### config.mk
export PLATFORM = asap7
export DESIGN_NAME = serial_transceiver
export DESIGN_NICKNAME = d
export VERILOG_FILES = /design/src/rtl/serial_pkg.sv /design/src/rtl/serial_bit_timer.sv /design/src/rtl/serial_transceiver.sv
export SDC_FILE = /design/constraint.sdc
export NUM_CORES = 1
export LEC_CHECK = 0
export ABC_AREA = 1
export BUFFER_PORTS_ARGS = -buffer_cell BUFx3_ASAP7_75t_R
export CAP_MARGIN = 20
export CORE_MARGIN = 2
export CORE_UTILIZATION = 55
export CORNER = TC
export CTS_BUF_LIST = BUFx16f_ASAP7_75t_R
export CTS_CLUSTER_SIZE = 40
export DETAILED_ROUTE_END_ITERATION = 10
export MAX_ROUTING_LAYER = M5
export PLACE_DENSITY_LB_ADDON = 0.2
export REMOVE_ABC_BUFFERS = 1
export SYNTH_ARGS = -nofsm -noshare
export SYNTH_HDL_FRONTEND = slang
export SYNTH_SLANG_ARGS = --single-unit
### constraint.sdc
# times in ps, capacitances in fF
create_clock -name clock -period 285 [get_ports clock]
set_clock_uncertainty 20 [all_clocks]
set_input_delay 28.5 -clock clock [delete_from_list [all_inputs] [get_ports clock]]
set_output_delay 28.5 -clock clock [all_outputs]
set_load 3 [all_outputs]
### src/rtl/serial_pkg.sv
`default_nettype none
// +----------------------------------------------------------------------------+
// | Module      : serial_pkg                                                   |
// | Description : Shared types and constants for the serial transceiver:      |
// |               TX/RX state encodings, line-level constants and a helper    |
// |               returning the number of bit slots in one frame.             |
// | Options     : SERIAL_TRANSCEIVER_PARITY_EN adds the even-parity bit slot.  |
// | Revision    : 1.0  initial release                                         |
// +----------------------------------------------------------------------------+
package serial_pkg;

   localparam logic STOP_BIT   = 1'b1;
   localparam logic IDLE_LEVEL = 1'b1;

   typedef enum logic [2:0] {
      TX_IDLE    = 3'd0,
      TX_PENDING = 3'd1,
      TX_START   = 3'd2,
      TX_DATA    = 3'd3,
      TX_STOP    = 3'd4
`ifdef SERIAL_TRANSCEIVER_PARITY_EN
      , TX_PARITY = 3'd5
`endif
   } tx_state_t;

   typedef enum logic [2:0] {
      RX_IDLE      = 3'd0,
      RX_START     = 3'd1,
      RX_DATA      = 3'd2,
      RX_STOP      = 3'd3,
      RX_WAIT_HIGH = 3'd4
`ifdef SERIAL_TRANSCEIVER_PARITY_EN
      , RX_PARITY = 3'd5
`endif
   } rx_state_t;

   // Bit slots per frame: start + data + [parity] + stop.
   function automatic int frame_bits(input int data_width);
`ifdef SERIAL_TRANSCEIVER_PARITY_EN
      return data_width + 3;
`else
      return data_width + 2;
`endif
   endfunction

endpackage
`default_nettype wire

### src/rtl/serial_bit_timer.sv
`default_nettype none
// +----------------------------------------------------------------------------+
// | Module      : serial_bit_timer                                             |
// | Description : Bit-period counter. Counts 0..CLKS_PER_BIT-1 and wraps; tick  |
// |               is high in the last cycle of each bit period.               |
// | Ports       : clock, reset     - clock / synchronous active-high reset     |
// |               restart          - force count to 0 on the next edge         |
// |               preload_half     - load CLKS_PER_BIT/2 so the next tick      |
// |                                  lands half a bit later (mid-bit)          |
// |               tick             - last cycle of the current bit period      |
// | Revision    : 1.0  initial release                                         |
// +----------------------------------------------------------------------------+
module serial_bit_timer #(
   parameter int CLKS_PER_BIT = 16
) (
   input  logic clock,
   input  logic reset,
   input  logic restart,
   input  logic preload_half,
   output logic tick
);

   localparam int CW = $clog2(CLKS_PER_BIT);
   localparam logic [CW-1:0] LAST_COUNT = CW'(CLKS_PER_BIT - 1);
   localparam logic [CW-1:0] HALF_COUNT = CW'(CLKS_PER_BIT / 2);

   logic [CW-1:0] count;

   always_ff @(posedge clock) begin
      if (reset || restart) begin
         count <= '0;
      end else if (preload_half) begin
         count <= HALF_COUNT;
      end else if (count == LAST_COUNT) begin
         count <= '0;
      end else begin
         count <= count + 1'b1;
      end
   end

   assign tick = (count == LAST_COUNT);

endmodule
`default_nettype wire

### src/rtl/serial_transceiver.sv
`default_nettype none
// +----------------------------------------------------------------------------+
// | Module      : serial_transceiver                                           |
// | Description : Full-duplex asynchronous serial link. Independent TX (load / |
// |               transmitEnable / charSent handshake) and RX (2-flop sync,    |
// |               half-bit start qualification, mid-bit sampling, framing     |
// |               error). Frames are LSB first, idle high.                    |
// | Options     : `define SERIAL_TRANSCEIVER_PARITY_EN for an even-parity bit. |
// | Ports       : clock, reset      - clock / synchronous active-high reset    |
// |               txData, load      - word to send, capture strobe             |
// |               transmitEnable    - lets a captured word start               |
// |               charSent, txBusy  - end-of-stop pulse, TX occupied           |
// |               serialOut         - TX line                                  |
// |               serialIn          - RX line (asynchronous)                   |
// |               parallelOut       - last good received word                  |
// |               charReceived      - pulse with each parallelOut update       |
// |               framingError      - pulse on a low stop bit                  |
// |               parityError       - pulse on parity mismatch                 |
// | Revision    : 1.0  initial release                                         |
// +----------------------------------------------------------------------------+
module serial_transceiver
   import serial_pkg::*;
#(
   parameter int DATA_WIDTH   = 8,
   parameter int CLKS_PER_BIT = 16
) (
   input  logic                  clock,
   input  logic                  reset,
   input  logic [DATA_WIDTH-1:0] txData,
   input  logic                  load,
   input  logic                  transmitEnable,
   output logic                  charSent,
   output logic                  txBusy,
   output logic                  serialOut,
   input  logic                  serialIn,
   output logic [DATA_WIDTH-1:0] parallelOut,
   output logic                  charReceived,
   output logic                  framingError,
   output logic                  parityError
);

   localparam int IW = $clog2(DATA_WIDTH + 1);
   localparam logic [IW-1:0] LAST_INDEX = IW'(DATA_WIDTH - 1);

   // ------------------------------------------------------------------ TX --
   tx_state_t             tx_state;
   logic [DATA_WIDTH-1:0] tx_shift;
   logic [DATA_WIDTH-1:0] tx_shifted;
   logic [IW-1:0]         tx_index;
   logic                  tx_tick;
   logic                  tx_restart;
`ifdef SERIAL_TRANSCEIVER_PARITY_EN
   logic                  tx_parity;
`endif

   // Holding the timer at zero until START makes the start bit exactly one
   // bit period long, measured from the first low cycle.
   assign tx_restart = (tx_state == TX_IDLE) || (tx_state == TX_PENDING);
   assign tx_shifted = tx_shift >> 1;

   serial_bit_timer #(.CLKS_PER_BIT(CLKS_PER_BIT)) u_tx_timer (
      .clock        (clock),
      .reset        (reset),
      .restart      (tx_restart),
      .preload_half (1'b0),
      .tick         (tx_tick)
   );

   // serialOut is registered so the line never glitches on state decode.
   always_ff @(posedge clock) begin
      if (reset) begin
         tx_state  <= TX_IDLE;
         serialOut <= IDLE_LEVEL;
         tx_shift  <= '0;
         tx_index  <= '0;
`ifdef SERIAL_TRANSCEIVER_PARITY_EN
         tx_parity <= 1'b0;
`endif
      end else begin
         case (tx_state)
            TX_IDLE: begin
               if (load) begin
                  tx_shift  <= txData;
`ifdef SERIAL_TRANSCEIVER_PARITY_EN
                  tx_parity <= ^txData;
`endif
                  tx_state  <= TX_PENDING;
               end
            end
            TX_PENDING: begin
               if (transmitEnable) begin
                  tx_state  <= TX_START;
                  serialOut <= 1'b0;
               end
            end
            TX_START: begin
               if (tx_tick) begin
                  tx_state  <= TX_DATA;
                  serialOut <= tx_shift[0];
                  tx_index  <= '0;
               end
            end
            TX_DATA: begin
               if (tx_tick) begin
                  if (tx_index == LAST_INDEX) begin
`ifdef SERIAL_TRANSCEIVER_PARITY_EN
                     tx_state  <= TX_PARITY;
                     serialOut <= tx_parity;
`else
                     tx_state  <= TX_STOP;
                     serialOut <= STOP_BIT;
`endif
                  end else begin
                     tx_shift  <= tx_shifted;
                     serialOut <= tx_shifted[0];
                     tx_index  <= tx_index + 1'b1;
                  end
               end
            end
`ifdef SERIAL_TRANSCEIVER_PARITY_EN
            TX_PARITY: begin
               if (tx_tick) begin
                  tx_state  <= TX_STOP;
                  serialOut <= STOP_BIT;
               end
            end
`endif
            TX_STOP: begin
               if (tx_tick) begin
                  tx_state  <= TX_IDLE;
                  serialOut <= IDLE_LEVEL;
               end
            end
            default: begin
               tx_state  <= TX_IDLE;
               serialOut <= IDLE_LEVEL;
            end
         endcase
      end
   end

   assign charSent = (tx_state == TX_STOP) && tx_tick;
   assign txBusy   = (tx_state != TX_IDLE);

   // ------------------------------------------------------------------ RX --
   logic                  rx_meta;
   logic                  rx_bit;
   rx_state_t             rx_state;
   logic [DATA_WIDTH-1:0] rx_shift;
   logic [DATA_WIDTH:0]   rx_cat;
   logic [IW-1:0]         rx_index;
   logic                  rx_tick;
   logic                  rx_detect;
   logic                  rx_parity_ok;
`ifdef SERIAL_TRANSCEIVER_PARITY_EN
   logic                  rx_parity_bad;
   logic                  parity_pulse;
`endif

   always_ff @(posedge clock) begin
      if (reset) begin
         rx_meta <= IDLE_LEVEL;
         rx_bit  <= IDLE_LEVEL;
      end else begin
         rx_meta <= serialIn;
         rx_bit  <= rx_meta;
      end
   end

   // Preloading half a period on the first low cycle puts every later tick
   // in the middle of a bit, starting with the start bit itself.
   assign rx_detect = (rx_state == RX_IDLE) && (rx_bit == 1'b0);
   assign rx_cat    = {rx_bit, rx_shift};

   serial_bit_timer #(.CLKS_PER_BIT(CLKS_PER_BIT)) u_rx_timer (
      .clock        (clock),
      .reset        (reset),
      .restart      (1'b0),
      .preload_half (rx_detect),
      .tick         (rx_tick)
   );

`ifdef SERIAL_TRANSCEIVER_PARITY_EN
   assign rx_parity_ok = !rx_parity_bad;
   assign parityError  = parity_pulse;
`else
   assign rx_parity_ok = 1'b1;
   assign parityError  = 1'b0;
`endif

   always_ff @(posedge clock) begin
      if (reset) begin
         rx_state      <= RX_IDLE;
         rx_shift      <= '0;
         rx_index      <= '0;
         parallelOut   <= '0;
         charReceived  <= 1'b0;
         framingError  <= 1'b0;
`ifdef SERIAL_TRANSCEIVER_PARITY_EN
         rx_parity_bad <= 1'b0;
         parity_pulse  <= 1'b0;
`endif
      end else begin
         charReceived <= 1'b0;
         framingError <= 1'b0;
`ifdef SERIAL_TRANSCEIVER_PARITY_EN
         parity_pulse <= 1'b0;
`endif
         case (rx_state)
            RX_IDLE: begin
               if (rx_detect) begin
                  rx_state <= RX_START;
               end
            end
            RX_START: begin
               if (rx_tick) begin
                  if (rx_bit) begin
                     rx_state <= RX_IDLE;   // glitch shorter than half a bit
                  end else begin
                     rx_state <= RX_DATA;
                     rx_index <= '0;
                  end
               end
            end
            RX_DATA: begin
               if (rx_tick) begin
                  rx_shift <= rx_cat[DATA_WIDTH:1];
                  if (rx_index == LAST_INDEX) begin
`ifdef SERIAL_TRANSCEIVER_PARITY_EN
                     rx_state <= RX_PARITY;
`else
                     rx_state <= RX_STOP;
`endif
                  end else begin
                     rx_index <= rx_index + 1'b1;
                  end
               end
            end
`ifdef SERIAL_TRANSCEIVER_PARITY_EN
            RX_PARITY: begin
               if (rx_tick) begin
                  // Even parity: data bits plus parity bit must XOR to 0.
                  rx_parity_bad <= rx_bit ^ (^rx_shift);
                  rx_state      <= RX_STOP;
               end
            end
`endif
            RX_STOP: begin
               if (rx_tick) begin
`ifdef SERIAL_TRANSCEIVER_PARITY_EN
                  parity_pulse <= rx_parity_bad;
`endif
                  if (rx_bit == STOP_BIT) begin
                     rx_state <= RX_IDLE;
                     if (rx_parity_ok) begin
                        parallelOut  <= rx_shift;
                        charReceived <= 1'b1;
                     end
                  end else begin
                     framingError <= 1'b1;
                     rx_state     <= RX_WAIT_HIGH;
                  end
               end
            end
            RX_WAIT_HIGH: begin
               if (rx_bit == IDLE_LEVEL) begin
                  rx_state <= RX_IDLE;
               end
            end
            default: begin
               rx_state <= RX_IDLE;
            end
         endcase
      end
   end

endmodule
`default_nettype wire
### asap7_excerpts/config.mk
# Some lines of asap7/config.mk
# The design's config.mk overrides what is set with ?=.
export DONT_USE_CELLS          = *x1p*_ASAP7* *xp*_ASAP7*
export DONT_USE_CELLS          += SDF* ICG*
export IO_PLACER_H             ?= M4
export IO_PLACER_V             ?= M5
export MIN_ROUTING_LAYER       ?= M2
export MIN_CLK_ROUTING_LAYER   ?= M4
export MAX_ROUTING_LAYER       ?= M7
### asap7_excerpts/tech.lef
# Some lines of asap7/lef/asap7_tech_1x_201209.lef
LAYER M2
  TYPE ROUTING ;
  DIRECTION HORIZONTAL ;
  WIDTH 0.018 ;
  PITCH 0.045 0.036 ;
END M2
LAYER M3
  TYPE ROUTING ;
  DIRECTION VERTICAL ;
  PITCH 0.036 ;
  WIDTH 0.018 ;
END M3
LAYER M4
  TYPE ROUTING ;
  DIRECTION HORIZONTAL ;
  PITCH 0.048 ;
  WIDTH 0.024 ;
END M4
LAYER M5
  TYPE ROUTING ;
  DIRECTION VERTICAL ;
  PITCH 0.048 ;
  WIDTH 0.024 ;
END M5
LAYER M6
  TYPE ROUTING ;
  DIRECTION HORIZONTAL ;
  PITCH 0.064 ;
  WIDTH 0.032 ;
END M6
LAYER M7
  TYPE ROUTING ;
  DIRECTION VERTICAL ;
  PITCH 0.064 ;
  WIDTH 0.032 ;
  TYPE ROUTING ;
  DIRECTION VERTICAL ;
END M7
# Some lines of asap7/lef/asap7sc7p5t_28_R_1x_220121a.lef
SITE asap7sc7p5t
  CLASS CORE ;
  SIZE 0.054 BY 0.270 ;
END asap7sc7p5t
### asap7_excerpts/setRC.tcl
# Some lines of asap7/setRC.tcl
# Resistance in kohm and capacitance in fF, per um of wire. Final timing uses extracted values instead.
set_layer_rc -layer M2 -resistance 4.62311E-02 -capacitance 1.84542E-01
set_layer_rc -layer M3 -resistance 3.63251E-02 -capacitance 1.53955E-01
set_layer_rc -layer M4 -resistance 2.03083E-02 -capacitance 1.89434E-01
set_layer_rc -layer M5 -resistance 1.93005E-02 -capacitance 1.71593E-01
set_layer_rc -layer M6 -resistance 1.18619E-02 -capacitance 1.76146E-01
set_layer_rc -layer M7 -resistance 1.25311E-02 -capacitance 1.47030E-01
set_wire_rc -signal -resistance 3.23151E-02 -capacitance 1.73323E-01
set_wire_rc -clock -resistance 5.13971E-02 -capacitance 1.44549E-01
### asap7_excerpts/cells.lib
/* Parts of the Liberty data used for synthesis and timing (excerpt, values as in the source). It
   holds, for a selection of cell families, the type with the most instances after synthesis of run
   1. It also covers part of the worst setup path after synthesis of run 1. Delay tables are given
   for some arcs of that path, cut to the rows and columns near its slews and loads. Units and
   nominal conditions, the same in each file, are given once. Other cells, attributes and tables are
   omitted. */
/* asap7/lib/NLDM/asap7sc7p5t_INVBUF_RVT_TT_nldm_220122.lib.gz */
library (asap7sc7p5t_INVBUF_RVT_TT_nldm_211120) {
  delay_model : table_lookup;
  capacitive_load_unit (1,ff);
  leakage_power_unit : "1pW";
  time_unit : "1ps";
  voltage_unit : "1V";
  nom_temperature : 25;
  nom_voltage : 0.7;
  operating_conditions (PVT_0P7V_25C) {
    process : 1;
    temperature : 25;
    voltage : 0.7;
  }
  lu_table_template (delay_template_7x7_x1) {
    variable_1 : input_net_transition;
    variable_2 : total_output_net_capacitance;
  }
  cell (BUFx6f_ASAP7_75t_R) {
    area : 0.1458;
    pin (Y) {
      direction : output;
      function : "A";
      timing () {
        related_pin : "A";
        timing_sense : positive_unate;
        timing_type : combinational;
        cell_rise (delay_template_7x7_x1) {
          index_1 ("20, 40, 80");
          index_2 ("2.88, 5.76, 11.52, 23.04");
          values ( \
            "19.7255, 22.1322, 26.3731, 34.3126", \
            "24.7103, 27.1907, 31.4782, 39.4574", \
            "31.5073, 34.1041, 38.4662, 46.4557" \
          );
        }
      }
    }
    pin (A) {
      direction : input;
      capacitance : 1.20287;
    }
  }
  cell (INVx1_ASAP7_75t_R) {
    area : 0.04374;
    leakage_power () {
      value : 51.1588;
    }
    pin (Y) {
      direction : output;
      function : "!A";
    }
    pin (A) {
      direction : input;
      capacitance : 0.619928;
    }
  }
}
/* asap7/lib/NLDM/asap7sc7p5t_OA_RVT_TT_nldm_211120.lib.gz */
library (asap7sc7p5t_OA_RVT_TT_nldm_211120) {
  lu_table_template (delay_template_7x7_x1) {
    variable_1 : input_net_transition;
    variable_2 : total_output_net_capacitance;
  }
  cell (OAI21x1_ASAP7_75t_R) {
    area : 0.11664;
    leakage_power () {
      value : 140.085;
    }
    pin (Y) {
      direction : output;
      function : "(!A1 * !A2) + (!B)";
      timing () {
        related_pin : "A2";
        timing_sense : negative_unate;
        timing_type : combinational;
        cell_fall (delay_template_7x7_x1) {
          index_1 ("5, 10, 20");
          index_2 ("1.44, 2.88, 5.76");
          values ( \
            "10.0274, 14.1564, 22.3488", \
            "11.2579, 15.4091, 23.6117", \
            "13.4981, 17.8524, 26.0543" \
          );
        }
      }
    }
    pin (A1) {
      direction : input;
      capacitance : 1.1124;
    }
    pin (A2) {
      direction : input;
      capacitance : 0.952497;
    }
    pin (B) {
      direction : input;
      capacitance : 1.25069;
    }
  }
}
/* asap7/lib/NLDM/asap7sc7p5t_SEQ_RVT_TT_nldm_220123.lib */
library (asap7sc7p5t_SEQ_RVT_TT_nldm_220123) {
  lu_table_template (delay_template_7x7) {
    variable_1 : input_net_transition;
    variable_2 : total_output_net_capacitance;
  }
  cell (DFFHQNx1_ASAP7_75t_R) {
    area : 0.2916;
    leakage_power () {
      value : 229.737;
    }
    pin (QN) {
      direction : output;
      function : "IQN";
      timing () {
        related_pin : "CLK";
        timing_sense : non_unate;
        timing_type : rising_edge;
        cell_rise (delay_template_7x7) {
          index_1 ("5, 10, 20");
          index_2 ("2.88, 5.76");
          values ( \
            "59.6949, 73.0025", \
            "61.4278, 74.7336", \
            "64.6866, 77.9935" \
          );
        }
      }
    }
    pin (CLK) {
      direction : input;
      capacitance : 0.474736;
    }
    pin (D) {
      direction : input;
      capacitance : 0.558822;
    }
    ff (IQN,IQNN) {
      clocked_on : "CLK";
      next_state : "!D";
    }
  }
}
/* asap7/lib/NLDM/asap7sc7p5t_SIMPLE_RVT_TT_nldm_211120.lib.gz */
library (asap7sc7p5t_SIMPLE_RVT_TT_nldm_211120) {
  lu_table_template (delay_template_7x7_x1) {
    variable_1 : input_net_transition;
    variable_2 : total_output_net_capacitance;
  }
  cell (NAND3x1_ASAP7_75t_R) {
    area : 0.16038;
    pin (Y) {
      direction : output;
      function : "(!A) + (!B) + (!C)";
      timing () {
        related_pin : "A";
        timing_sense : negative_unate;
        timing_type : combinational;
        cell_rise (delay_template_7x7_x1) {
          index_1 ("20, 40, 80");
          index_2 ("2.88, 5.76, 11.52");
          values ( \
            "23.9237, 35.6687, 58.6012", \
            "31.2752, 42.906, 65.9822", \
            "42.4809, 57.1738, 81.1488" \
          );
        }
      }
    }
    pin (A) {
      direction : input;
      capacitance : 1.29358;
    }
    pin (B) {
      direction : input;
      capacitance : 1.26033;
    }
    pin (C) {
      direction : input;
      capacitance : 1.208;
    }
  }
  cell (NOR2x1_ASAP7_75t_R) {
    area : 0.08748;
    leakage_power () {
      value : 82.0628;
    }
    pin (Y) {
      direction : output;
      function : "(!A * !B)";
    }
    pin (A) {
      direction : input;
      capacitance : 1.00136;
    }
    pin (B) {
      direction : input;
      capacitance : 1.01718;
    }
  }
  cell (NOR2x2_ASAP7_75t_R) {
    area : 0.1458;
    pin (Y) {
      direction : output;
      function : "(!A * !B)";
      timing () {
        related_pin : "B";
        timing_sense : negative_unate;
        timing_type : combinational;
        cell_rise (delay_template_7x7_x1) {
          index_1 ("10, 20, 40, 80");
          index_2 ("1.44, 2.88, 5.76");
          values ( \
            "9.89096, 12.8734, 18.6496", \
            "12.4282, 16.01, 21.7877", \
            "15.8227, 20.4957, 27.949", \
            "20.1114, 26.5314, 36.6688" \
          );
        }
      }
    }
    pin (A) {
      direction : input;
      capacitance : 1.93079;
    }
    pin (B) {
      direction : input;
      capacitance : 2.05083;
    }
  }
}
# == Cells and area after synthesis of run 1, for the excerpt's cell types ==
# synth_cells_by_type
lib_cell,n,total_area_um2
DFFHQNx1,51,14.872
INVx1,49,2.143
NOR2x1,35,3.062
OAI21x1,31,3.616
NAND3x1,13,2.085
BUFx6f,3,0.437
NOR2x2,3,0.437
other types (24),157,16.373
total,342,43.026

# == Cell delays on the worst setup path before layout of run 1 ==
# Ideal clock, no wire load.
# synth_path_start
kind,register -> register
launch_clk_at_ps,0.0
# synth_path_arcs
lib_cell,pins,edge_in_out,input_slew_ps,fanout,load_cap_fF,arc_delay_ps
DFFHQNx1,CLK->QN,rise->rise,0.0,4,3.80,62.2
NOR2x1,A->Y,rise->fall,44.7,4,3.40,31.0
NAND3x1,A->Y,fall->rise,34.8,3,4.02,34.0
NAND2x2,B->Y,rise->fall,49.9,2,1.90,15.2
OAI21x1,A2->Y,fall->rise,18.0,7,4.10,27.1
BUFx6f,A->Y,rise->rise,45.6,10,9.63,31.0
OAI21x1,A2->Y,rise->fall,19.3,1,2.04,15.2
NOR2x2,B->Y,fall->rise,28.4,1,0.56,11.4
# synth_capture
t_arrival_ps,227.1
required_time_ps,244.5
setup_slack_ps,17.4

==> summary.txt, run 1 <==
Floorplanning
  • Die width: ~13 microns
  • Die Y: around 13 microns
  • Die Footprint: about 160 sq um
  • I/O pins: 27
  • Total core area: between 70 and 80 sq um
  • Cell Rows: 32
  • Initial Utilization: 56.9%

Drt
  • TritonRoute pass-1 iters: 2
  • DRC viols: 0
  • Vias per Instance: roughly 6.1
  • Iteration-0 DRC Markers: 45
  • ANT nets after route: 0
  • Final wirelength: 683 microns
  • Routed via count: about 2800
  • Drt wl/cell: around 1.5 microns

Logic synthesis
  • Ranking of synthesized cells by area: DFFHQNx1 35%, OAI21x1 8.4%, AOI21x1 7.9%
  • Synth Area per Inst: between 0.1 and 0.15 sq um
  • Post-synthesis sequential area ratio: about a third
  • Top-area cell type share of the netlist area: between 30 and 40%
  • Flops & latches, synth: around 50
  • Netlist Area Pre-Place: between 40 and 50 sq um
  • Most used flip-flop cell after synthesis: DFFHQNx1
  • Post-synth ARST share: 0%
  • Number of synthesis warnings: 1
  • Biggest area consumer among synthesized cells: DFFHQNx1
  • Synthesized instance count: 342
  • Synth unique cells: 31

Worst setup path
  • CP top delay family: flip-flops
  • WS Path Type: reg2reg
  • Crit path top cell by count: AOI21x1
  • Slowest cell on the critical path: DFFHQNx2
  • WP data required: 300 ps
  • Worst setup SP type: flip-flop
  • Max incr delay on CP: about 74 ps
  • Critical Path AT: between 200 and 300 ps
  • CP bufs+invs: 2
  • Capturing element type of the critical path: flip-flop
  • Crit Path Max Fanout: 7
  • Critical path cell sequence: BUFx3, NAND2x1, NOR3x1, AOI21x1, INVx2, OAI21x1, AOI21x1

Global routing
  • Vias in the first global route: about 2700
  • First-pass GRT wire length: between 1000 and 1500 microns
  • Total grt overflow: 0
  • Total track usage: under 10%
  • Largest net degree at the start of global routing: 25

Clock network
  • Clk buf depth: 2
  • Clock sink count: between 50 and 60
  • Number of buffers created by CTS: 5
  • Clock root buffer: BUFx16f
  • Skew-Pair Late Insertion Delay: around 42 ps
  • Clock slew at reported path FFs: about 14 ps
  • CTS tree: built
  • H-tree Lvls: 2

Layout
  • Area Overhead vs Synth: 17.9%
  • Ant diodes: 0
  • Fin nets: 404
  • Share of layout cells above drive strength 1: roughly 30%
  • Design area: about 50 sq um
  • Final Core Density: about two thirds

Timing
  • Fin Setup TNS: 0 ps
  • Slew headroom: 72.3%
  • RSZ-0062 raised after global routing: false
  • Setup violators final: 0
  • Min Clock Period, post-route: 277 ps
  • Final hold viol count: 0
  • Tcrit/Tclk final: 97.1%
  • Number of max-slew violations in the final report: 0
  • Worst hold slack: around 7 ps
  • Max frequency: about 3600 MHz
  • Final setup margin: roughly 8.3 ps
  • Tightest Pin Transition: 88.5 ps

Pwr
  • Pleak: ~0.048 uW
  • Worst VDD drop: between 5 and 6 mV
  • Pwr Density: 14900 nW/um^2

Run status
  • Status: finished clean

Place
  • Port Buffers: 25
  • Post-DP HPWL: 529 microns
  • Setup WS pre-CTS: -12.7 ps
  • Placed Area: 47.8 sq um
  • Gpl congestion: between 0.5 and 0.6

Min path
  • Min-Delay Path Class: in2reg

Flow run
  • Max-Cap Viols: 0
==> cells by family after synthesis <==
| kind of cell | synth area share [%] |
|---|---|
| simple gates | 31.0 |
| compound gates | 22.7 |
| buf+inv | 9.39 |
| flops | 34.6 |
| xor+xnor | 2.24 |
| other cells | 0.102 |
==> layout by cell type (no fill, tap or decap), drive strengths merged, types with 3 or more instances in the layout <==
cell,synthesis,layout
BUF,13,60
INV,56,58
DFFHQN,51,51
NOR2,38,38
NAND2,33,33
OAI21,31,31
AOI21,29,29
AO21,17,17
AND2,17,17
AND3,16,16
NAND3,15,15
OA21,8,8
XNOR2,4,4
NOR3,3,3
OR3,3,3
==> cell usage after synthesis (4+ instances only) <==
master    count
INVx1        49
INVx2         5
AND3x1       16
OA21x2        8
AO21x1       17
AND2x2       14
BUFx2         7
NAND3x1      13
OAI21x1      31
XNOR2x2       4
NAND2x2       5
NOR2x1       35
DFFHQNx1     51
AOI21x1      29
NAND2x1      28
==> metrics by stage <==
stage               total power [uW]  instances
floorplan                        474        329
global placement                 526        441
detailed placement               528        441
CTS                              759        455
global route                     782        456
finish                           757        456
==> per-layer routing <==
layer  GRT usage [%]  up-vias  wire, microns
M1                 -     1180              -
M4              1.59       20             44
M3              10.8       83            340
M5              1.45        0             23
M2              11.8     1481            274
M7                 -        -              0
M6                 -        0              0
==> registers in the layout, indices dropped and copies added, names as in the netlist <==
| signal | cells |
|---|---|
| tx_index | 4 |
| u_rx_timer.count | 4 |
| parallelOut | 8 |
| u_tx_timer.count | 4 |
| rx_bit | 1 |
| rx_index | 4 |
| serialOut | 1 |
| rx_state | 3 |
| tx_state | 3 |
| rx_shift | 8 |
| tx_shift | 8 |
| charReceived | 1 |
| framingError | 1 |
| rx_meta | 1 |
==> power breakdown <==
group / switching, uW / total (uW) / internal, uW
clock: 91.2 / 220 / 129
sequential: 19.0 / 269 / 250
combinational: 156 / 268 / 112
==> path summary, 6_finish.rpt <==
check / startpoint / to / slack, ps / depth (start not counted)
setup / recovery: tx_state[1] / tx_state[1] / 8 / 7
hold / removal: serialIn / rx_meta / 7 / 3
setup reg to reg: tx_state[1] / tx_state[1] / 8 / 7
hold reg to reg: rx_meta / rx_bit / 25 / 1
==> cell type report <==
cell class	count	area [sq um]
fillers	385	24.9
multi-input cells	221	24.1
flip-flops and latches	51	14.9
repair buffers	55	4.97
inverters	56	2.68
well taps	64	1.87
clock buffers	5	1.60
clock inverters	3	0.539
tie cells	1	0.0437
==> what timing repair did <==
action,4_1_cts,5_1_grt
setup buffers,5,2
pin swaps,2,2
setup endpoints to repair,9,1
hold buffers,1,0
endpoints found under the hold margin,1,0
cloned,0,0
resized for setup,3,1
==> tightest hold or removal path: cells and delay by family <==
kind / cells / cell delay [ps]
AND/OR/NAND/NOR: 1 / 21
buffers and inverters: 2 / 30
(Power assumes the default switching activity.)
==> run 2: changes to the inputs <==
CORE_UTILIZATION = 60   (was 55)
REMOVE_ABC_BUFFERS = unset   (was 1)
==> summary.txt, run 2 (same netlist as run 1, synthesis figures left out) <==
Run status
  • Status: finished clean (unchanged)

Pwr
  • Pleak: 0.0469 uW (was 0.0479 uW)
  • Pwr Density: 15200 nW/um^2 (was 14900 nW/um^2)
  • Worst VDD drop: 4.68 mV (was 5.65 mV)
  • Power after layout: 760 uW (was 757 uW)

Min path
  • Hold path cells: 3 (unchanged)
  • Min-Delay Path Class: in2reg (unchanged)

Worst setup path
  • Worst setup SP type: flip-flop (unchanged)
  • Capturing element type of the critical path: output pin (was flip-flop)
  • WP data required: 237 ps (was 300 ps)
  • Critical Path AT: 229 ps (was 292 ps)
  • WS Path Type: reg2out (was reg2reg)
  • Register-to-Register Path Depth: 7 (unchanged)
  • Crit Path Max Fanout: 7 (unchanged)

Layout
  • Ant diodes: 0 (unchanged)
  • Fin nets: 398 (was 404)
  • FILL cells: 364 (was 385)
  • Largest regs: parallelOut (8), rx_shift (8), tx_shift (8) (unchanged)
  • Sequential cell area: 14.9 sq um (about the same)
  • Area Overhead vs Synth: 16.2% (was 17.9%)
  • Commonest cells after routing, fill and taps aside: 49 x INVx1, 49 x DFFHQNx1, 45 x BUFx3, 34 x NOR2x1, 31 x OAI21x1 (was 51 x BUFx3, 50 x DFFHQNx1, 47 x INVx1, 34 x NOR2x1, 31 x OAI21x1)
  • Share of layout cells above drive strength 1: 28.3% (was 29.6%)
  • Design area: 50.0 sq um (was 50.7 sq um)
  • Multi-input logic area: 24.2 sq um (was 24.1 sq um)

Drt
  • Vias per Instance: 6.10 (was 6.06)
  • Iteration-0 DRC Markers: 44 (was 45)
  • TritonRoute pass-1 iters: 2 (unchanged)
  • Drt wl/cell: 1.50 microns (about the same)
  • Routed via count: 2716 (was 2764)
  • DRC viols: 0 (unchanged)
  • Final wirelength: 667 microns (was 683 microns)
  • ANT nets after route: 0 (unchanged)

Clock network
  • H-tree Lvls: 2 (unchanged)
  • Clock slew at reported path FFs: 13 ps (was 14 ps)
  • Number of buffers created by CTS: 5 (unchanged)
  • Skew-Pair Late Insertion Delay: 41 ps (was 42 ps)
  • Clk buf depth: 2 (unchanged)
  • CTS tree: built (unchanged)
  • Clock sink count: 51 (unchanged)
  • Clock root buffer: BUFx16f (unchanged)

Timing
  • Slew headroom: 73.0% (was 72.3%)
  • Setup violators final: 0 (unchanged)
  • Final hold viol count: 0 (unchanged)
  • Max frequency: 3610 MHz (about the same)
  • Tightest Pin Transition: 86.3 ps (was 88.5 ps)
  • RSZ-0062 raised after global routing: false (unchanged)
  • Worst hold slack: 6.56 ps (was 6.98 ps)
  • Fin Setup TNS: 0 ps (unchanged)
  • Tcrit/Tclk final: 97.3% (was 97.1%)
  • Number of max-slew violations in the final report: 0 (unchanged)
  • Min Clock Period, post-route: 277 ps (about the same)

Logic synthesis
  • Synth Net Count: around 360

Global routing
  • Vias in the first global route: 2669 (was 2690)
  • First-pass GRT wire length: 1140 microns (was 1190 microns)
  • Total track usage: 7.20% (was 6.92%)
  • Largest net degree at the start of global routing: 25 (unchanged)
  • Total grt overflow: 0 (unchanged)

Place
  • Post-DP HPWL: 528 microns (was 529 microns)
  • Placed Area: 47.7 sq um (was 47.8 sq um)
  • Gpl congestion: 0.574 (was 0.568)
  • Port Buffers: 25 (unchanged)

Flow run
  • Max-Cap Viols: 0 (unchanged)

Floorplanning
  • Die Y: 12.5 microns (was 12.8 microns)
  • Die width: 12.5 microns (was 12.8 microns)
  • Cell Rows: 30 (was 32)
  • Initial Utilization: 63.5% (was 56.9%)
  • Die Footprint: 155 sq um (was 165 sq um)
  • Total core area: 67.8 sq um (was 75.6 sq um)
  • I/O pins: 27 (unchanged)
run 2: final cells by class:
class                           count  share of cell area, %
Clock buffer                        6                   3.85
Clock inverter                      1                  0.146
Inverter                           56                   5.31
Multi-Input combinational cell    221                   48.4
Sequential cell                    51                   29.8
Tap cell                           60                   3.50
Tie cell                            1                 0.0875
Timing Repair Buffer               49                   8.90
run 2: path summary, 6_finish.rpt:
kind	start	endpoint	slack, ps
min	serialIn	rx_meta	7
max	u_tx_timer.count[0]	charSent	8
min reg2reg	rx_meta	rx_bit	27
max reg2reg	tx_state[1]	tx_state[2]	9
run 2: layer usage:
layer	part of all wire (%)	GRT usage, %	up-vias	wire [microns]
M7	0	-	-	0
M6	0	-	0	0
M5	3.1	1.44	0	21
M4	5.4	1.59	22	36
M3	52	11.8	80	347
M2	39	11.8	1447	262
M1	-	-	1167	-
run 2: what timing repair did:
action,in CTS,in global routing
hold endpoints to repair,1,0
setup buffers,0,1
pin swaps,0,0
resized for setup,2,2
hold buffers,1,0
setup endpoints to repair,2,2
gates cloned,0,0
run 2: critical path, cell delays in order (launching register included):
cell	delay, ps
DFFHQNx1	65
NOR2x2	25
NAND3x2	24
INVx1	21
AND4x1	31
BUFx3	21
run 2: where the power goes:
part	leakage, uW	total (uW)	internal [uW]	switching (uW)
clock	0.00315	226	147	79.7
combinational	0.0324	260	108	151
sequential	0.0114	274	251	23.0
run 2: stage by stage:
step           utilization, %  cells  setup slack, ps
6_report                 73.7    445             7.67
5_1_grt                  73.7    445            0.322
4_1_cts                  73.5    444             4.79
3_5_place_dp             70.3    436             10.2
3_3_place_gp             70.3    436             14.9
2_1_floorplan               -    342             17.4
==> run 3: changes to the inputs <==
RECOVER_POWER = 25   (was unset)
==> summary.txt, run 3 (same netlist as run 1, synthesis figures left out) <==
Worst setup path
  • Slowest cell on the critical path: DFFHQNx1 (unchanged)
  • Crit Path Max Fanout: 7 (unchanged)
  • Max incr delay on CP: 65 ps (about the same)
  • Critical path cell sequence: NOR2x2, NAND3x2, INVx1, AND4x1, BUFx3 (unchanged)
  • Start of the worst register-to-register path: tx_state[1] (unchanged)
  • Capturing element type of the critical path: output pin (unchanged)
  • CP bufs+invs: 2 (unchanged)
  • Worst Setup SP: u_tx_timer.count[0] (unchanged)
  • CP top delay family: simple AND/OR/NAND/NOR gates (unchanged)
  • Worst Setup EP: charSent (unchanged)
  • Register-to-Register Path Depth: 7 (unchanged)
  • R2r setup slk: 8 ps (was 9 ps)
  • Critical path depth in cells: 5 (unchanged)
  • Critical Path AT: 229 ps (about the same)
  • WS Path Type: reg2out (unchanged)
  • WP data required: 237 ps (about the same)
  • Worst R2R End: tx_state[1] (was tx_state[2])
  • Worst setup SP type: flip-flop (unchanged)

Place
  • Port Buffers: 25 (unchanged)
  • Post-DP HPWL: 528 microns (unchanged)
  • Gpl congestion: 0.574 (unchanged)

Floorplanning
  • Die width: 12.5 microns (unchanged)
  • Initial Utilization: 63.5% (unchanged)
  • Die Footprint: 155 sq um (unchanged)
  • Cell Rows: 30 (unchanged)
  • Die Y: 12.5 microns (unchanged)
  • Total core area: 67.8 sq um (unchanged)
  • I/O pins: 27 (unchanged)

Timing
  • Setup violators final: 0 (unchanged)
  • Min Clock Period, post-route: 277 ps (about the same)
  • Slew headroom: 61.0% (was 73.0%)
  • RSZ-0062 raised after global routing: false (unchanged)
  • Fin Setup TNS: 0 ps (unchanged)
  • Number of max-slew violations in the final report: 0 (unchanged)
  • Final hold viol count: 0 (unchanged)
  • Worst hold slack: 6.51 ps (was 6.56 ps)
  • Tcrit/Tclk final: 97.3% (about the same)
  • Max frequency: 3610 MHz (about the same)
  • Tightest Pin Transition: 125 ps (was 86.3 ps)

Drt
  • Drt wl/cell: 1.50 microns (about the same)
  • DRC viols: 0 (unchanged)
  • Routed via count: 2713 (was 2716)
  • ANT nets after route: 0 (unchanged)
  • Final wirelength: 668 microns (was 667 microns)
  • Iteration-0 DRC Markers: 43 (was 44)
  • TritonRoute pass-1 iters: 2 (unchanged)
  • Vias per Instance: 6.10 (about the same)

Min path
  • Min-delay src: serialIn (unchanged)
  • Min-Delay Path Class: in2reg (unchanged)

Clock network
  • CTS tree: built (unchanged)
  • Number of buffers created by CTS: 5 (unchanged)
  • Clock sink count: 51 (unchanged)
  • Clock slew at reported path FFs: 13 ps (about the same)
  • Skew-Pair Late Insertion Delay: 41 ps (about the same)
  • Clk buf depth: 2 (unchanged)
  • Clock root buffer: BUFx16f (unchanged)
  • H-tree Lvls: 2 (unchanged)

Pwr
  • Clock network power share: 29.8% (about the same)
  • Pleak: 0.0463 uW (was 0.0469 uW)
  • Reg power frac: 36.1% (was 36.0%)
  • Worst VDD drop: 4.68 mV (about the same)
  • Gate power share: 34.1% (was 34.2%)
  • P_sw: 254 uW (about the same)
  • Sw frac: 33.4% (about the same)
  • Pwr Density: 15200 nW/um^2 (about the same)
  • Internal power: 505 uW (was 506 uW)

Flow run
  • Max-Cap Viols: 0 (unchanged)

Global routing
  • Total track usage: 7.20% (unchanged)
  • Largest net degree at the start of global routing: 25 (unchanged)
  • M2 GRT Util: 11.8% (unchanged)
  • GR peak layer: M3 (unchanged)
  • M4 Use GR: 1.59% (unchanged)
  • M3 usage: 11.8% (unchanged)
  • Total grt overflow: 0 (unchanged)
  • First-pass GRT wire length: 1140 microns (unchanged)
  • Vias in the first global route: 2669 (unchanged)

Logic synthesis
  • Synth Net Count: 355 (unchanged)

Layout
  • Largest regs: parallelOut (8), rx_shift (8), tx_shift (8) (unchanged)
  • Commonest cells after routing, fill and taps aside: 49 x INVx1, 49 x DFFHQNx1, 34 x NOR2x1, 34 x BUFx3, 31 x OAI21x1 (was 49 x INVx1, 49 x DFFHQNx1, 45 x BUFx3, 34 x NOR2x1, 31 x OAI21x1)
  • Share of layout cells above drive strength 1: 28.3% (unchanged)
  • Area Overhead vs Synth: 15.8% (was 16.2%)
  • Fin nets: 398 (unchanged)
  • Ant diodes: 0 (unchanged)

Run status
  • Status: finished clean (unchanged)
[run 3: worst min-delay path by stage]
stage	to	slack [ps]	cells after the start
floorplan	rx_meta	19	1
global placement	rx_bit	26	1
detailed placement	rx_bit	27	1
CTS	rx_meta	6	3
global route	rx_meta	6	3
finish	rx_meta	7	3
[run 3: per-stage QoR]
stage | total power [uW] | setup slack (ps) | instance area (sq um) | instances | utilization [%]
final | 759 | 7.66 | 49.8 | 445 | 73.5
after global routing | 782 | 0.322 | 49.8 | 445 | 73.5
after CTS | 759 | 4.79 | 49.8 | 444 | 73.5
after detailed placement | 534 | 10.2 | 47.7 | 436 | 70.3
after global placement | 530 | 14.9 | 47.7 | 436 | 70.3
after floorplan | 497 | 17.4 | 43.0 | 342 | -
[run 3: final cells by class]
type                    count  area, sq um
clock buffers               6         1.92
clock inverters             1       0.0729
fillers                   368         18.0
inverters                  56         2.65
multi-input cells         221         24.2
flip-flops and latches     51         14.9
well taps                  60         1.75
tie cells                   1       0.0437
repair buffers             49         4.29
[run 3: what timing repair did]
action	in CTS	in global routing
setup buffers	0	1
gates resized for setup	2	2
hold buffers	1	0
endpoints found under the setup margin	2	2
hold endpoints to repair	1	0
[run 3: power groups by stage]
| stage | clock (uW) | combinational, uW | sequential, uW |
|---|---|---|---|
| floorplan | 0 | 228 | 268 |
| global placement | 0 | 253 | 277 |
| detailed placement | 0 | 257 | 277 |
| CTS | 229 | 258 | 272 |
| global route | 236 | 271 | 275 |
| finish | 226 | 259 | 274 |
[run 3: worst reg2reg max path, delay by kind of cell, from the launching register on]
kind	cells	stage delay (ps)
AO/OA/AOI/OAI	3	59
buffers and inverters	2	61
flip-flops	1	80
AND/OR/NAND/NOR	2	49
[run 3: routing by layer]
layer / wire, microns / part of all wire (%) / vias to the layer above
M3: 347 / 52 / 75
M1: - / - / 1167
M5: 21 / 3.1 / 0
M2: 261 / 39 / 1449
M4: 37 / 5.5 / 22
M6: 0 / 0 / 0
M7: 0 / 0 / -
